<file path="config.mk">
export PLATFORM = ihp-sg13g2
export DESIGN_NAME = ppe_row_buffer
export DESIGN_NICKNAME = d
export VERILOG_FILES = /design/src/rtl/ppe_row_buffer.sv
export SDC_FILE = /design/constraint.sdc
export NUM_CORES = 1
export LEC_CHECK = 0
export ABC_AREA = 1
export BUFFER_PORTS_ARGS = -buffer_cell sg13g2_buf_1
export CAP_MARGIN = 30
export CORE_MARGIN = 20
export CORE_UTILIZATION = 61
export DETAILED_ROUTE_END_ITERATION = 8
export PLACE_DENSITY = 0.94
export SYNTH_ARGS = -nofsm -noshare
export SYNTH_HDL_FRONTEND = slang
export SYNTH_SLANG_ARGS = --single-unit
</file>
<file path="constraint.sdc">
create_clock -name clk -period 2.3 [get_ports clk]
set_clock_uncertainty 0.05 [all_clocks]
set_input_delay 0.115 -clock clk [delete_from_list [all_inputs] [get_ports clk]]
set_output_delay 0.115 -clock clk [all_outputs]
set_load 0.02 [all_outputs]
</file>
<file path="src/rtl/ppe_row_buffer.sv">
// Ping-pong row buffer for one PPE: stores IFMAP rows pushed by the router,
// prefetches the next row from IFMAP memory and streams 5-bit sliding windows.
module ppe_row_buffer #(
  parameter int PE_ID       = 5,
  parameter int IMEM_ID     = 11,
  parameter int IFMAP_SIZE  = 25,
  parameter int FILTER_SIZE = 5,
  parameter int ROWS_PER_TS = 5
) (
  input  logic                   clk,
  input  logic                   rst_n,
  input  logic                   pkt_in_valid,
  output logic                   pkt_in_ready,
  input  logic [32:0]            pkt_in_data,
  output logic                   pkt_out_valid,
  input  logic                   pkt_out_ready,
  output logic [32:0]            pkt_out_data,
  output logic                   win_valid,
  input  logic                   win_ready,
  output logic [FILTER_SIZE-1:0] win_data,
  output logic [4:0]             win_col,
  output logic [2:0]             win_row,
  output logic                   ts_done,
  output logic                   pkt_drop
);

  localparam logic [4:0] LAST_COL = 5'(IFMAP_SIZE - FILTER_SIZE);
  localparam logic [3:0] OP_PPE_INPUT = 4'd1;

  typedef enum logic [1:0] {S_IDLE, S_STREAM, S_DONE} state_t;

  state_t                r_state;
  logic [IFMAP_SIZE-1:0] r_slot [2];
  logic [1:0]            r_full;
  logic                  r_wr_ptr;
  logic                  r_rd_ptr;
  logic [2:0]            r_rows_rx;
  logic                  r_outstanding;
  logic                  r_pkt_out_valid;
  logic                  r_pkt_drop;
  logic [4:0]            r_win_col;
  logic [2:0]            r_win_row;

  logic       w_in_hs;
  logic       w_row_ok;
  logic       w_win_hs;
  logic       w_row_end;
  logic       w_out_hs;
  logic       w_wr_sel;
  logic [2:0] w_rows_cur;
  logic [2:0] w_rows_nxt;
  logic       w_out_nxt;
  logic [1:0] w_full_nxt;
  logic [1:0] w_pop_nxt;
  logic       w_req_cond;

  // DONE clears the timestep bookkeeping, so a row landing that cycle sees the fresh state.
  assign w_rows_cur = (r_state == S_DONE) ? 3'd0 : r_rows_rx;
  assign w_wr_sel   = (r_state == S_DONE) ? 1'b0 : r_wr_ptr;

  assign pkt_in_ready = !(r_full[0] & r_full[1]);
  assign w_in_hs   = pkt_in_valid & pkt_in_ready;
  assign w_row_ok  = w_in_hs && (pkt_in_data[32:29] == 4'(PE_ID))
                     && (pkt_in_data[28:25] == OP_PPE_INPUT)
                     && (w_rows_cur < 3'(ROWS_PER_TS));
  assign w_win_hs  = (r_state == S_STREAM) & win_ready;
  assign w_row_end = w_win_hs && (r_win_col == LAST_COL);
  assign w_out_hs  = r_pkt_out_valid & pkt_out_ready;

  assign w_rows_nxt = w_rows_cur + {2'b00, w_row_ok};

  always_comb begin
    // NOTE: every always_comb output gets a default first so no latch is inferred.
    w_full_nxt = r_full;
    if (w_row_end) w_full_nxt[r_rd_ptr] = 1'b0;
    if (w_row_ok)  w_full_nxt[w_wr_sel] = 1'b1;
    w_out_nxt = r_outstanding;
    if (w_row_ok) w_out_nxt = 1'b0;
    if (w_out_hs) w_out_nxt = 1'b1;
  end

  assign w_pop_nxt = {1'b0, w_full_nxt[0]} + {1'b0, w_full_nxt[1]};

  // Evaluated on next-state values so a request leaves one cycle after the row that enables it.
  assign w_req_cond = ({1'b0, w_rows_nxt} + {3'b000, w_out_nxt} < 4'(ROWS_PER_TS))
                      && ({1'b0, w_pop_nxt} + {2'b00, w_out_nxt} < 3'd2)
                      && (w_rows_nxt != 3'd0)
                      && !w_out_nxt;

  // NOTE: row storage has no reset; contents are only observed behind a set full bit.
  always_ff @(posedge clk) begin
    if (w_row_ok) r_slot[w_wr_sel] <= pkt_in_data[IFMAP_SIZE-1:0];
  end

  always_ff @(posedge clk or negedge rst_n) begin
    if (!rst_n) begin
      // NOTE: sequential state uses non-blocking assignments so all registers update together.
      r_full          <= 2'b00;
      r_wr_ptr        <= 1'b0;
      r_rows_rx       <= 3'd0;
      r_outstanding   <= 1'b0;
      r_pkt_out_valid <= 1'b0;
      r_pkt_drop      <= 1'b0;
    end else begin
      r_full        <= w_full_nxt;
      r_rows_rx     <= w_rows_nxt;
      r_outstanding <= w_out_nxt;
      r_pkt_drop    <= w_in_hs & !w_row_ok;
      if (w_row_ok)               r_wr_ptr <= ~w_wr_sel;
      else if (r_state == S_DONE) r_wr_ptr <= 1'b0;
      if (!(r_pkt_out_valid && !pkt_out_ready)) r_pkt_out_valid <= w_req_cond;
    end
  end

  always_ff @(posedge clk or negedge rst_n) begin
    if (!rst_n) begin
      r_state   <= S_IDLE;
      r_rd_ptr  <= 1'b0;
      r_win_col <= 5'd0;
      r_win_row <= 3'd0;
    end else begin
      case (r_state)
        S_IDLE: begin
          if (w_full_nxt[r_rd_ptr]) r_state <= S_STREAM;
        end
        S_STREAM: begin
          if (w_row_end) begin
            r_rd_ptr  <= ~r_rd_ptr;
            r_win_col <= 5'd0;
            r_win_row <= r_win_row + 3'd1;
            if (r_win_row == 3'(ROWS_PER_TS - 1)) r_state <= S_DONE;
            else if (!w_full_nxt[~r_rd_ptr])      r_state <= S_IDLE;
          end else if (w_win_hs) begin
            r_win_col <= r_win_col + 5'd1;
          end
        end
        S_DONE: begin
          r_state   <= S_IDLE;
          r_rd_ptr  <= 1'b0;
          r_win_row <= 3'd0;
        end
        default: r_state <= S_IDLE;
      endcase
    end
  end

  assign win_valid     = (r_state == S_STREAM);
  assign win_data      = win_valid ? r_slot[r_rd_ptr][r_win_col +: FILTER_SIZE] : '0;
  assign win_col       = r_win_col;
  assign win_row       = r_win_row;
  assign ts_done       = (r_state == S_DONE);
  assign pkt_drop      = r_pkt_drop;
  assign pkt_out_valid = r_pkt_out_valid;
  assign pkt_out_data  = r_pkt_out_valid ? {4'(IMEM_ID), 4'(PE_ID), 25'd0} : 33'd0;

endmodule

</file>
== After elaboration in Yosys (flattened, before gate mapping) ==
Memories as Yosys holds them, arrays and structs flattened.
Cells that the tools add are included.
Operators by class
  $add $sub $neg: 6
  $lt $le $gt $ge: 8
  eq/ne operators: 9
  shifts and indexed selects: 1
  muxes and demuxes: 30
  bitwise gates (word level): 10
  reduce and logical (&&, ||, !) cells: 21
Operator list (count)
  $mux 33: 1
  $shiftx 25x6->5: 1
  $mux 5: 3
  $mux 1: 13
  $mux 2: 6
  $logic_and 1x1->1: 10
  $lt 1x2->1 const B: 3
  $mux 3: 2
  $pmux 3 s2: 1
  $add 5x1->5 const B: 1
  $and 1x1->1: 5
  $eq 5x5->1 const B: 1
  $add 3x1->4: 1
  $eq 4x1->1 const B: 1
  $eq 4x3->1 const B: 1
  $logic_not 1->1: 4
  $lt 4x3->1 const B: 1
  $pmux 2 s2: 1
  $reduce_and 2->1: 2
  $reduce_bool 2->1: 2
  $add 2x1->3: 1
  $add 3x1->3: 1
  $add 3x1->3 const B: 1
  $eq 3x3->1 const B: 1
  18 further kinds: 21
Word-level totals
  flip-flop bits (word level): 20
  RAM bits: 50
  input port bits: 38
  output and inout port bits: 51
  logic and storage cells: 96
  memories kept: 1
Memories
  r_slot: words 2, bits a word 25, read ports 1, clocked after memory_dff 0, write ports 1, line 33  | logic [IFMAP_SIZE-1:0] r_slot [2];

== Longest topological paths before layout ==
Gate-level depths: netlist of the first run.
  depth in word-level cells: 15
  gate-level depth with buffers: 12
  gate-level depth less buffers: 12

== Least setup slack after synthesis of the first run ==
No wires, ideal clock.
  kind: flip-flop to output port
  from: reg r_win_col[0] (netlist: win_col[0])
  to: out win_data[1]
  arrival time: 1.092 ns
  required time: 2.135 ns
  setup slack: 1.043 ns
  cell stages (with the launch flop): 11
  cells stage by stage: dfrbpq_1 -> buf_4 -> inv_1 -> buf_2 -> nand3_1 -> nand2_1 -> nand2_1 -> nand3_1 -> a21oi_1 -> nand2_1 -> a21oi_1
Between the ends
  word-level cells in the longest chain between the ends: 2
Ends and longest elaborated chain
  start, declared: line 41  | logic [4:0] r_win_col;
  start signal, assigned: line 134  | r_win_col <= r_win_col + 5'd1;
  $shiftx 25x6->5: line 148  | assign win_data = win_valid ? r_slot[r_rd_ptr][r_win_col +: FILTER_SIZE] : '0;
  $mux 5: line 148
  end, declared: line 20  | output logic [FILTER_SIZE-1:0] win_data,
No other way between the ends.

== Worst setup path after layout of the first run ==
  from: reg r_rd_ptr
  to: out win_data[1]
Between the ends
  word-level cells in the longest chain between the ends: 3
Ends and longest elaborated chain
  start, declared: line 36  | logic r_rd_ptr;
  start signal, assigned: line 128  | r_rd_ptr <= ~r_rd_ptr;
  $mem_v2 2x25
  $shiftx 25x6->5: line 148
  $mux 5: line 148
No other way between the ends.

==> results.txt, run 1 <==
RSZ-0062 raised after global routing - no
Die span in y - 152 um
Yosys synthesis warning count - 1
Layout cell share with drive strength beyond 1 - 4.75%
Mapped Cells - 592
Antenna Cells - 0
Postcts setup bufs - 0
DP Wirelength - 12,600 um
Drt wl/cell - 21.7 um
Fin nets - 788
Io pins - 89
Worst Hold Margin - 0.0676 ns
Post-synthesis sequential area ratio - 44.5%
Pwr dens - 435 nW/um2
Routed WL - 16,500 um
CP peak stage delay - 0.24 ns
Synth unique cells - 31
Final hold violations - 0
Worst setup path end - win_data[1]
Largest net degree at the start of global routing - 17
CTS hold repair buffers - 28
Critical path type - reg -> out
Clock Tree Root - buf_4
Peak supply drop - 7.29 mV
Leak pwr - 235 nW
Clock transition at path regs - 0.03 ns
FF-to-FF path depth - 12
Failing checks - fanout limit
Worst-path cell chain - buf_1 -> buf_1 -> buf_1 -> nand2_1 -> nand3_1 -> nand2_1 -> nand2_1 -> nand3_1 -> a21oi_1 -> nand2_1 -> a21oi_1 -> buf_1
Initial core utilization - 62.9%
Crit start category - register
Hold crit path type - in -> reg
Post-layout minimum cycle time - 2.11 ns
Number of remaining DRC errors - 0
Worst EP arrival - 1.94 ns
Synth Register Bits - 70
GR Overflow Total - 0
Worst reg2reg setup slack - 0.66 ns
Well Taps - 0
Syn avg cell area - 13.0 um2
GP Congestion - 0.577
CTS tree - built
Crit path max fanout - 8
GRT Overall Usage - 9.76%
Vias per cell - 5.75
Slew margin rel. - 85.2%
Global-route wire length before repair - 26,200 um
Critical Path End Type - output port
Die area - 23,200 um2
DRT Pass-1 Iters - 5
Worst-Margin Slew - 0.370 ns
Fillers - 554
Highest clock rate - 475 MHz
Area grow syn2layout - 21.4%
Vias in the first global route - 4,225
Max-fanout violation count - 1
Worst r2r src - r_state[0]
Total power - 0.00407 W
Initial DRC count - 278
Final TNS setup - 0 ns
ANT nets after route - 0
CTS Buf Count - 17
Final setup vio count - 0
Post-cts sizing count - 0
Status - finished with violations
Core area - 12,300 um2
Final worst path period share - 91.6%
Routed vias - 4,357
Clock Latency Late Sink - 0.34 ns
Max Cap Violations - 0
Sinks on Clock Net - 70
Synth Cell Area - 7710 um2
Rows - 29
CP required - 2.13 ns
PortBufs - 60
CP max stage cell - dfrbpq_1
Initial antenna violation count - 0
Hold path cells - 4
Die X - 152 um
R2R Path End - r_slot[1][14]
Worst setup path startpoint - r_rd_ptr
Pins over their slew limit - 0
Buffers from clock root to sink, at most - 2
H-tree depth - 4
## cell type report
class,count,area (um2),share of cell area (%)
Timing Repair Buffer,124,1160,12.4
Clock inverter,10,54.4,0.582
Inverter,54,301,3.22
Sequential cell,70,3430,36.6
Tie cell,78,566,6.05
Clock buffer,17,392,4.19
Multi-Input combinational cell,405,3460,36.9
## flip-flops by register name, indices dropped and copies added, names as in the netlist
signal / count
r_slot: 50
pkt_out_valid: 1
r_wr_ptr: 1
r_outstanding: 1
win_row: 3
r_rd_ptr: 1
win_col: 5
r_state: 2
r_full: 2
r_rows_rx: 3
pkt_drop: 1
## power breakdown
| part | switching, W | internal (W) |
|---|---|---|
| clock | 0.000338 | 0.000537 |
| sequential | 0.0000620 | 0.00174 |
| combinational | 0.000937 | 0.000464 |
| total | 0.00134 | 0.00274 |
## logic make-up (layout without fill, tap and decap cells)
group | count (synthesis) | in the layout | share of synthesized area (%)
compound gates | 88 | 88 | 10.5
xor+xnor | 3 | 3 | 0.565
buf+inv | 115 | 205 | 10.5
flops | 70 | 70 | 44.5
mux | 4 | 4 | 0.942
other cells | 2 | 78 | 0.188
simple gates | 310 | 310 | 32.9
## cell usage after synthesis
| master | n | area share (%) |
|---|---|---|
| xnor2_1 | 2 | 0.38 |
| nand4_1 | 1 | 0.14 |
| nand3b_1 | 3 | 0.49 |
| a22oi_1 | 1 | 0.14 |
| buf_1 | 44 | 4.1 |
| nor2_2 | 4 | 0.57 |
| dfrbpq_1 | 70 | 45 |
| tiehi | 1 | 0.094 |
| nor3_1 | 8 | 0.94 |
| a21oi_2 | 1 | 0.19 |
| tielo | 1 | 0.094 |
| nand2b_1 | 8 | 0.94 |
| nor2b_2 | 1 | 0.16 |
| nand3_1 | 84 | 9.9 |
| nand2_1 | 151 | 14 |
| a21oi_1 | 25 | 2.9 |
| nor2b_1 | 7 | 0.82 |
| or2_1 | 4 | 0.47 |
| buf_8 | 1 | 0.31 |
| inv_1 | 50 | 3.5 |
| nor4_2 | 1 | 0.28 |
| buf_2 | 13 | 1.5 |
| nor4_1 | 1 | 0.14 |
| nor2_1 | 29 | 2.7 |
| o21ai_1 | 61 | 7.2 |
| xor2_1 | 1 | 0.19 |
| nand2_2 | 6 | 0.85 |
| and2_1 | 2 | 0.24 |
| buf_4 | 3 | 0.57 |
| mux2_1 | 4 | 0.94 |
| inv_2 | 4 | 0.38 |
## metal layers
| metal | global-route usage, % | wire length (um) |
|---|---|---|
| Metal2 | 25.6 | 8570 |
| Metal3 | 14.1 | 6650 |
| Metal4 | 0.906 | 1230 |
| Metal5 | 0 | 22 |
## layout by cell type, fill, tap and decap left out
| master | instances |
|---|---|
| buf_4 | 1 |
| nor4_1 | 1 |
| nor3_1 | 8 |
| nor4_2 | 1 |
| xnor2_1 | 2 |
| inv_2 | 4 |
| a22oi_1 | 1 |
| a21oi_1 | 25 |
| nand3b_1 | 3 |
| nor2_1 | 29 |
| inv_1 | 60 |
| nand3_1 | 84 |
| and2_1 | 2 |
| nor2b_2 | 1 |
| a21oi_2 | 1 |
| buf_2 | 2 |
| nand2b_1 | 8 |
| or2_1 | 4 |
| buf_1 | 94 |
| tiehi | 50 |
| tielo | 28 |
| buf_8 | 16 |
| o21ai_1 | 61 |
| mux2_1 | 4 |
| nand2_2 | 6 |
| nor2_2 | 4 |
| dlygate4sd3_1 | 28 |
| nand4_1 | 1 |
| dfrbpq_1 | 70 |
| nand2_1 | 151 |
| nor2b_1 | 7 |
| xor2_1 | 1 |
## worst max-delay path: cells and delay by family (launching register included)
kind | cells | cell delay [ns]
AOI/OAI and AO/OA | 2 | 0.23
buffers and inverters | 4 | 0.68
DFF | 1 | 0.24
and+or+nand+nor | 6 | 0.46
## stage by stage
step | cell area [um2] | utilization [%] | worst slack, ns | instances
3_5_place_dp | 8450 | 69.0 | 0.591 | 703
4_1_cts | 9360 | 76.3 | 0.232 | 758
3_3_place_gp | 8450 | 69.0 | 0.691 | 703
5_1_grt | 9360 | 76.3 | 0.0683 | 758
2_1_floorplan | 8260 | - | 1.04 | 668
6_report | 9360 | 76.3 | 0.194 | 758
## worst min-delay path by stage
| stage | start | endpoint |
|---|---|---|
| final | win_ready | win_col[3] |
| after global routing | win_ready | win_col[3] |
| after CTS | win_ready | win_col[3] |
| after detailed placement | r_slot[0][13] | r_slot[0][13] |
| after global placement | r_slot[0][5] | r_slot[0][5] |
| after floorplan | rst_n | pkt_drop |
No activity file was read; power rests on OpenSTA's default activity.
==> run 2: changes to the inputs <==
CELL_PAD_IN_SITES_DETAIL_PLACEMENT = 2   (was not set)
CELL_PAD_IN_SITES_GLOBAL_PLACEMENT = 2   (was not set)
CORE_UTILIZATION = 37   (was 61)
PLACE_DENSITY = 0.93   (was 0.94)
==> run 2 against run 1 <==
Effect of this change: the run still ends with fanout limit unresolved; setup slack improved by 0.0034 ns; first-iteration DRC count increased by 8.3%; routed wire length increased by 45%.
==> results.txt, run 2 (same netlist as run 1, synthesis figures left out) <==
Worst EP arrival - 1.94 ns (about the same)
Final setup vio count - 0 (unchanged)
Clock Tree Root - buf_8 (was buf_4)
Post-route cell area - 9710 um2 (was 9360 um2)
Critical path type - reg -> out (unchanged)
Seq pwr share - 37.1% (was 44.1%)
Most frequent cells in the layout - nand2_1, buf_1, nand3_1, dfrbpq_1, o21ai_1 (unchanged)
Wire length on Metal3 - 9220 um (was 6650 um)
Highest clock rate - 476 MHz (was 475 MHz)
Sinks on Clock Net - 70 (unchanged)
Leak pwr - 683 nW (was 235 nW)
ANT nets after route - 0 (unchanged)
Status - finished with violations (unchanged)
Post-cts sizing count - 0 (unchanged)
Initial antenna violation count - 0 (unchanged)
Layout cell share with drive strength beyond 1 - 4.48% (was 4.75%)
Power Internal - 0.00326 W (was 0.00274 W)
Gate power share - 31.4% (was 34.4%)
Reg area - 3430 um2 (unchanged)
Die X - 184 um (was 152 um)
WL Metal4 - 1020 um (was 1230 um)
Final hold violations - 0 (unchanged)
Multi-input gate area - 3460 um2 (unchanged)
Buffers from clock root to sink, at most - 2 (unchanged)
RSZ-0062 raised after global routing - no (unchanged)
Clock transition at path regs - 0.03 ns (about the same)
GRT Overall Usage - 9.64% (was 9.76%)
Largest net degree at the start of global routing - 17 (unchanged)
Final worst path period share - 91.4% (was 91.6%)
Die span in y - 184 um (was 152 um)
Pwr dens - 499 nW/um2 (was 435 nW/um2)
H-tree depth - 4 (unchanged)
Well Taps - 0 (unchanged)
Initial core utilization - 38.3% (was 62.9%)
Psw - 0.00159 W (was 0.00134 W)
Hold crit path type - in -> async (was in -> reg)
Finished Core Util - 48.2% (was 76.3%)
Max Cap Violations - 0 (unchanged)
Initial DRC count - 301 (was 278)
Fin nets - 789 (was 788)
Commonest non-fill, non-tap cell in the layout - nand2_1 (unchanged)
Post-layout minimum cycle time - 2.10 ns (was 2.11 ns)
DP Wirelength - 15,900 um (was 12,600 um)
Fillers - 1,369 (was 554)
Area grow syn2layout - 26.0% (was 21.4%)
Core area - 20,100 um2 (was 12,300 um2)
Io pins - 89 (unchanged)
PortBufs - 60 (unchanged)
CTS Buf Count - 17 (unchanged)
CTS hold repair buffers - 27 (was 28)
Vias in the first global route - 4,852 (was 4,225)
Postcts setup bufs - 0 (unchanged)
Die area - 34,000 um2 (was 23,200 um2)
Crit path max fanout - 8 (unchanged)
Critical Path End Type - output port (unchanged)
Failing checks - fanout limit (unchanged)
Pins over their slew limit - 0 (unchanged)
Rows - 37 (was 29)
Sw frac - 32.8% (about the same)
Peak supply drop - 15.7 mV (was 7.29 mV)
Global-route wire length before repair - 36,600 um (was 26,200 um)
Cell Area, Placed - 8460 um2 (was 8450 um2)
Slew margin rel. - 81.9% (was 85.2%)
Final TNS setup - 0 ns (unchanged)
CTS tree - built (unchanged)
Clock Latency Late Sink - 0.30 ns (was 0.34 ns)
Clock power share - 31.5% (was 21.5%)
Max-fanout violation count - 1 (unchanged)
Routed WL - 23,800 um (was 16,500 um)
Routed vias - 4,489 (was 4,357)
Worst-Margin Slew - 0.453 ns (was 0.370 ns)
GP Congestion - 0.515 (was 0.577)
Max reg flops - 50 (unchanged)
Antenna Cells - 0 (unchanged)
DRT Pass-1 Iters - 4 (was 5)
Vias per cell - 5.91 (was 5.75)
Crit start category - register (unchanged)
WL Metal2 - 13,600 um (was 8570 um)
Number of remaining DRC errors - 0 (unchanged)
GR Overflow Total - 0 (unchanged)
CP required - 2.13 ns (about the same)
Drt wl/cell - 31.4 um (was 21.7 um)
Largest Register - r_slot (unchanged)
[run 2: worst paths after layout]
| kind | start | endpoint | slack, ns | depth (start not counted) |
|---|---|---|---|---|
| max reg2reg | win_col[3] | pkt_out_valid | 0.60 | 10 |
| max in group asynchronous | rst_n | r_rd_ptr | 1.81 | 2 |
| min reg2reg | r_slot[1][0] | r_slot[1][0] | 0.24 | 2 |
| min | rst_n | r_outstanding | 0.05 | 1 |
| max | win_col[0] | win_data[0] | 0.20 | 13 |
| min in group clk | win_ready | win_col[3] | 0.13 | 4 |
[run 2: power by group through the flow]
stage | registers (W) | clock network (W) | logic [W]
after floorplan | 0.00181 | 0 | 0.000999
after global placement | 0.00181 | 0 | 0.00135
after detailed placement | 0.00181 | 0 | 0.00141
after CTS | 0.00180 | 0.00154 | 0.00149
after global routing | 0.00181 | 0.00160 | 0.00168
final | 0.00180 | 0.00153 | 0.00152
[run 2: critical path, cell delays in order (launching register included)]
cell and delay (ns):
dfrbpq_1 0.19, inv_1 0.14, buf_1 0.22, buf_1 0.21
nand3_1 0.17, nand3_1 0.07, nand2_1 0.12, nand2_1 0.07
nand2_1 0.05, nor2b_1 0.06, nand2_1 0.08, nand2_1 0.05
a21oi_1 0.07, buf_1 0.14
[run 2: cell type report]
cell class / count / area share (%)
clock buffer: 17 / 7.72
clock inverter: 10 / 0.561
inverter: 54 / 3.10
multi-input combinational: 405 / 35.6
sequential: 70 / 35.3
tie: 78 / 5.83
timing repair buffer: 125 / 11.9
[run 2: stage by stage]
stage / std cells / worst slack (ns) / hold WS, ns / total power, W
finish: 759 / 0.197 / 0.0490 / 0.00485
global route: 759 / 0.0377 / 0.0491 / 0.00508
CTS: 759 / 0.248 / 0.0317 / 0.00483
detailed placement: 705 / 0.608 / 0.233 / 0.00322
global placement: 705 / 0.688 / 0.230 / 0.00316
floorplan: 668 / 1.04 / 0.162 / 0.00281
[run 2: layer usage]
layer   share of wire (%)  track usage (%)
Metal2                 57             26.9
Metal3                 39             13.0
Metal4                4.3            0.281
Metal5               0.12                0
==> run 3: changes to the inputs <==
ABC_AREA = not set   (was 1)
CORE_UTILIZATION = 42   (was 37)
==> run 3 against run 2 <==
Effect of this change: the flow still finishes with violations (fanout limit); first-iteration DRC count fell by 43%; flip-flop and latch count unchanged; routed wire length down 11%; synthesized cell count decreased by 33%; setup slack better by 0.020 ns; register-to-register slack worse by 0.03 ns; non-clock buffer count down 5; largest cell class unchanged; clock power down 40%; critical endpoint is now win_data[1]; via count shrank 21%; fmax rose by 0.98%; total power decreased by 21%; sequential power about the same.
==> results.txt, run 3 <==
Final setup vio count - 0 (unchanged)
Die span in y - 177 um (was 184 um)
FF-to-FF path depth - 7 (was 10)
Largest net degree at the start of global routing - 17 (unchanged)
Global-route wire length before repair - 31,600 um (was 36,600 um)
Initial DRC count - 173 (was 301)
Hold path cells - 4
Die area - 31,200 um2 (was 34,000 um2)
GR Overflow Total - 0 (unchanged)
ANT nets after route - 0 (unchanged)
Initial antenna violation count - 0 (unchanged)
Routed vias - 3,542 (was 4,489)
Vias in the first global route - 3,867 (was 4,852)
Number of remaining DRC errors - 0 (unchanged)
Worst-path cell chain - buf_1 -> buf_2 -> mux2_1 -> mux2_1 -> nor2_1 -> mux4_1 -> or4_1 -> o21ai_1 -> buf_1 (was inv_1 -> buf_1 -> buf_1 -> nand3_1 -> nand3_1 -> nand2_1 -> nand2_1 -> nand2_1 -> nor2b_1 -> nand2_1 -> nand2_1 -> a21oi_1 -> buf_1)
Peak supply drop - 4.05 mV (was 15.7 mV)
RSZ-0062 raised after global routing - no (unchanged)
Sinks on Clock Net - 70 (unchanged)
Yosys synthesis warning count - 1 (unchanged)
Commonest non-fill, non-tap cell in the layout - buf_1 (was nand2_1)
Multi-input gate area - 3660 um2 (was 3460 um2)
Fin cells - 559 (was 759)
Largest Register - r_slot (unchanged)
CP max stage cell - dfrbpq_1 (was buf_1)
Crit start category - register (unchanged)
Fillers - 1,096 (was 1,369)
Antenna Cells - 0 (unchanged)
CP peak stage delay - 0.25 ns (was 0.22 ns)
CTS Buf Count - 17 (unchanged)
Die X - 177 um (was 184 um)
Final worst path period share - 90.5% (was 91.4%)
Clock transition at path regs - 0.04 ns (was 0.03 ns)
Failing checks - fanout limit (unchanged)
Placed Instances - 504 (was 705)
Critical Path End Type - output port (unchanged)
Worst reg2reg setup slack - 0.57 ns (was 0.60 ns)
Worst Hold Launch - win_ready
Max Cap Violations - 0 (unchanged)
GRT Overall Usage - 9.31% (was 9.64%)
H-tree depth - 4 (unchanged)
Synth Register Bits - 70 (unchanged)
Hold path endpoint - win_col[0]
Core area - 18,000 um2 (was 20,100 um2)
Cell taking the most area after synthesis - dfrbpq_1 (unchanged)
GP Congestion - 0.502 (was 0.515)
Max-fanout violation count - 1 (unchanged)
Synth unique cells - 41 (was 31)
CTS tree - built (unchanged)
Clock Tree Root - buf_4 (was buf_8)
Clock Latency Late Sink - 0.34 ns (was 0.30 ns)
Layout cell share with drive strength beyond 1 - 7.33% (was 4.48%)
DRT Pass-1 Iters - 4 (unchanged)
Worst r2r src - win_col[2] (was win_col[3])
Routed WL - 21,100 um (was 23,800 um)
Critical path type - reg -> out (unchanged)
Most frequent cells in the layout - buf_1, mux2_1, dfrbpq_1, tiehi (was nand2_1, buf_1, nand3_1, dfrbpq_1, o21ai_1)
PortBufs - 60 (unchanged)
Total power - 0.00385 W (was 0.00485 W)
Worst-Margin Slew - 0.412 ns (was 0.453 ns)
Post-layout minimum cycle time - 2.08 ns (was 2.10 ns)
Critical path's top delay family - multiplexers (was buffers and inverters)
Worst Hold Margin - 0.101 ns (was 0.0490 ns)
Final hold violations - 0 (unchanged)
Pins over their slew limit - 0 (unchanged)
Final TNS setup - 0 ns (unchanged)
Rows - 35 (was 37)
Area grow syn2layout - 18.5% (was 26.0%)
Io pins - 89 (unchanged)
Status - finished with violations (unchanged)
Synth top area cells - dfrbpq_1, mux2_1, mux4_1, buf_8, buf_1 (was dfrbpq_1, nand2_1, nand3_1, o21ai_1, buf_1)
Initial core utilization - 43.5% (was 38.3%)
Drt wl/cell - 37.8 um (was 31.4 um)
Post-synthesis sequential area ratio - 43.7% (was 44.5%)
Pwr dens - 414 nW/um2 (was 499 nW/um2)
Hold crit path type - in -> reg (was in -> async)
Syn avg cell area - 19.9 um2 (was 13.0 um2)
Synth Cell Area - 7850 um2 (was 7710 um2)
Buffers from clock root to sink, at most - 2 (unchanged)
Well Taps - 0 (unchanged)
Leak pwr - 587 nW (was 683 nW)
DP Wirelength - 14,500 um (was 15,900 um)
Max reg flops - 50 (unchanged)
Vias per cell - 6.34 (was 5.91)
CP required - 2.13 ns (about the same)
Crit path buffers/inverters - 3 (was 4)
Crit path max fanout - 8 (unchanged)
Mapped Cells - 394 (was 592)
Most common cell in the netlist - mux2_1 (was nand2_1)
Highest clock rate - 480 MHz (was 476 MHz)
Fin nets - 589 (was 789)
Worst EP arrival - 1.92 ns (was 1.94 ns)
Slew margin rel. - 83.6% (was 81.9%)
Top FF cell, synth - dfrbpq_1 (unchanged)
R2R Path End - pkt_out_valid (unchanged)
Synth top cells by count - mux2_1, dfrbpq_1, buf_1 (was nand2_1, nand3_1, dfrbpq_1)
Share of the synthesized area in the top cell type - 43.7% (was 44.5%)
Reg area - 3430 um2 (unchanged)
-- run 3: cell count changes after synthesis, sizes merged, moves of 4 or more --
| cell | before | now |
|---|---|---|
| o21ai | 61 | 15 |
| mux2 | 4 | 85 |
| inv | 54 | 10 |
| a221oi | 0 | 5 |
| a21oi | 26 | 18 |
| mux4 | 0 | 16 |
| nor2 | 33 | 23 |
| nor2b | 8 | 4 |
| nand3 | 84 | 9 |
| nand2 | 157 | 22 |
-- run 3: report_power, final --
part	switching (W)	total [W]	internal [W]
registers	0.0000850	0.00183	0.00175
logic	0.000570	0.00109	0.000522
clock network	0.000383	0.000921	0.000538
-- run 3: timing repair --
| action | 4_1_cts | 5_1_grt |
|---|---|---|
| setup buffers | 0 | 0 |
| endpoints found under the hold margin | 57 | 0 |
| gates resized for setup | 0 | 2 |
| hold buffers | 28 | 0 |
| setup endpoints to repair | 0 | 2 |
-- run 3: worst max-delay path by stage --
stage,from,to,slack [ns],depth (start not counted)
after floorplan,win_col[0],win_data[2],0.95,7
after global placement,r_rd_ptr,win_data[3],0.65,7
after detailed placement,r_rd_ptr,win_data[3],0.54,7
after CTS,r_rd_ptr,win_data[3],0.13,7
after global routing,r_rd_ptr,win_data[3],0.05,7
final,r_rd_ptr,win_data[1],0.22,9
-- run 3: cell type report --
class | instances | area share [%]
Multi-Input combinational cell | 254 | 39.4
Sequential cell | 70 | 36.9
Timing Repair Buffer | 120 | 12.2
Tie cell | 78 | 6.09
Clock buffer | 17 | 4.21
Inverter | 10 | 0.663
Clock inverter | 10 | 0.585
-- run 3: tightest hold or removal path: stages --
cell	delay, ns
buf_1	0.07
and2_1	0.13
o21ai_1	0.06
o21ai_1	0.07
-- run 3: logic make-up after synthesis --
kind of cell,after synthesis,share of synthesized area [%]
other cells,2,0.185
flops,70,43.7
mux,101,27.5
buf+inv,68,9.45
simple gates,101,12.0
compound gates,44,5.69
xor+xnor,8,1.48
-- run 3: metal layers --
layer / routed length, um / share of wire (%) / track usage, %
Metal2: 11600 / 55 / 25.8
Metal3: 8410 / 40 / 12.7
Metal4: 1090 / 5.2 / 0.425
Metal5: 20 / 0.095 / 0
-- run 3: through the flow --
stage          instance area, um2  utilization, %  setup slack [ns]
2_1_floorplan                8400               -             0.949
3_3_place_gp                 8390            46.5             0.653
3_5_place_dp                 8390            46.5             0.543
4_1_cts                      9300            51.5             0.135
5_1_grt                      9300            51.6            0.0515
6_report                     9300            51.6             0.218
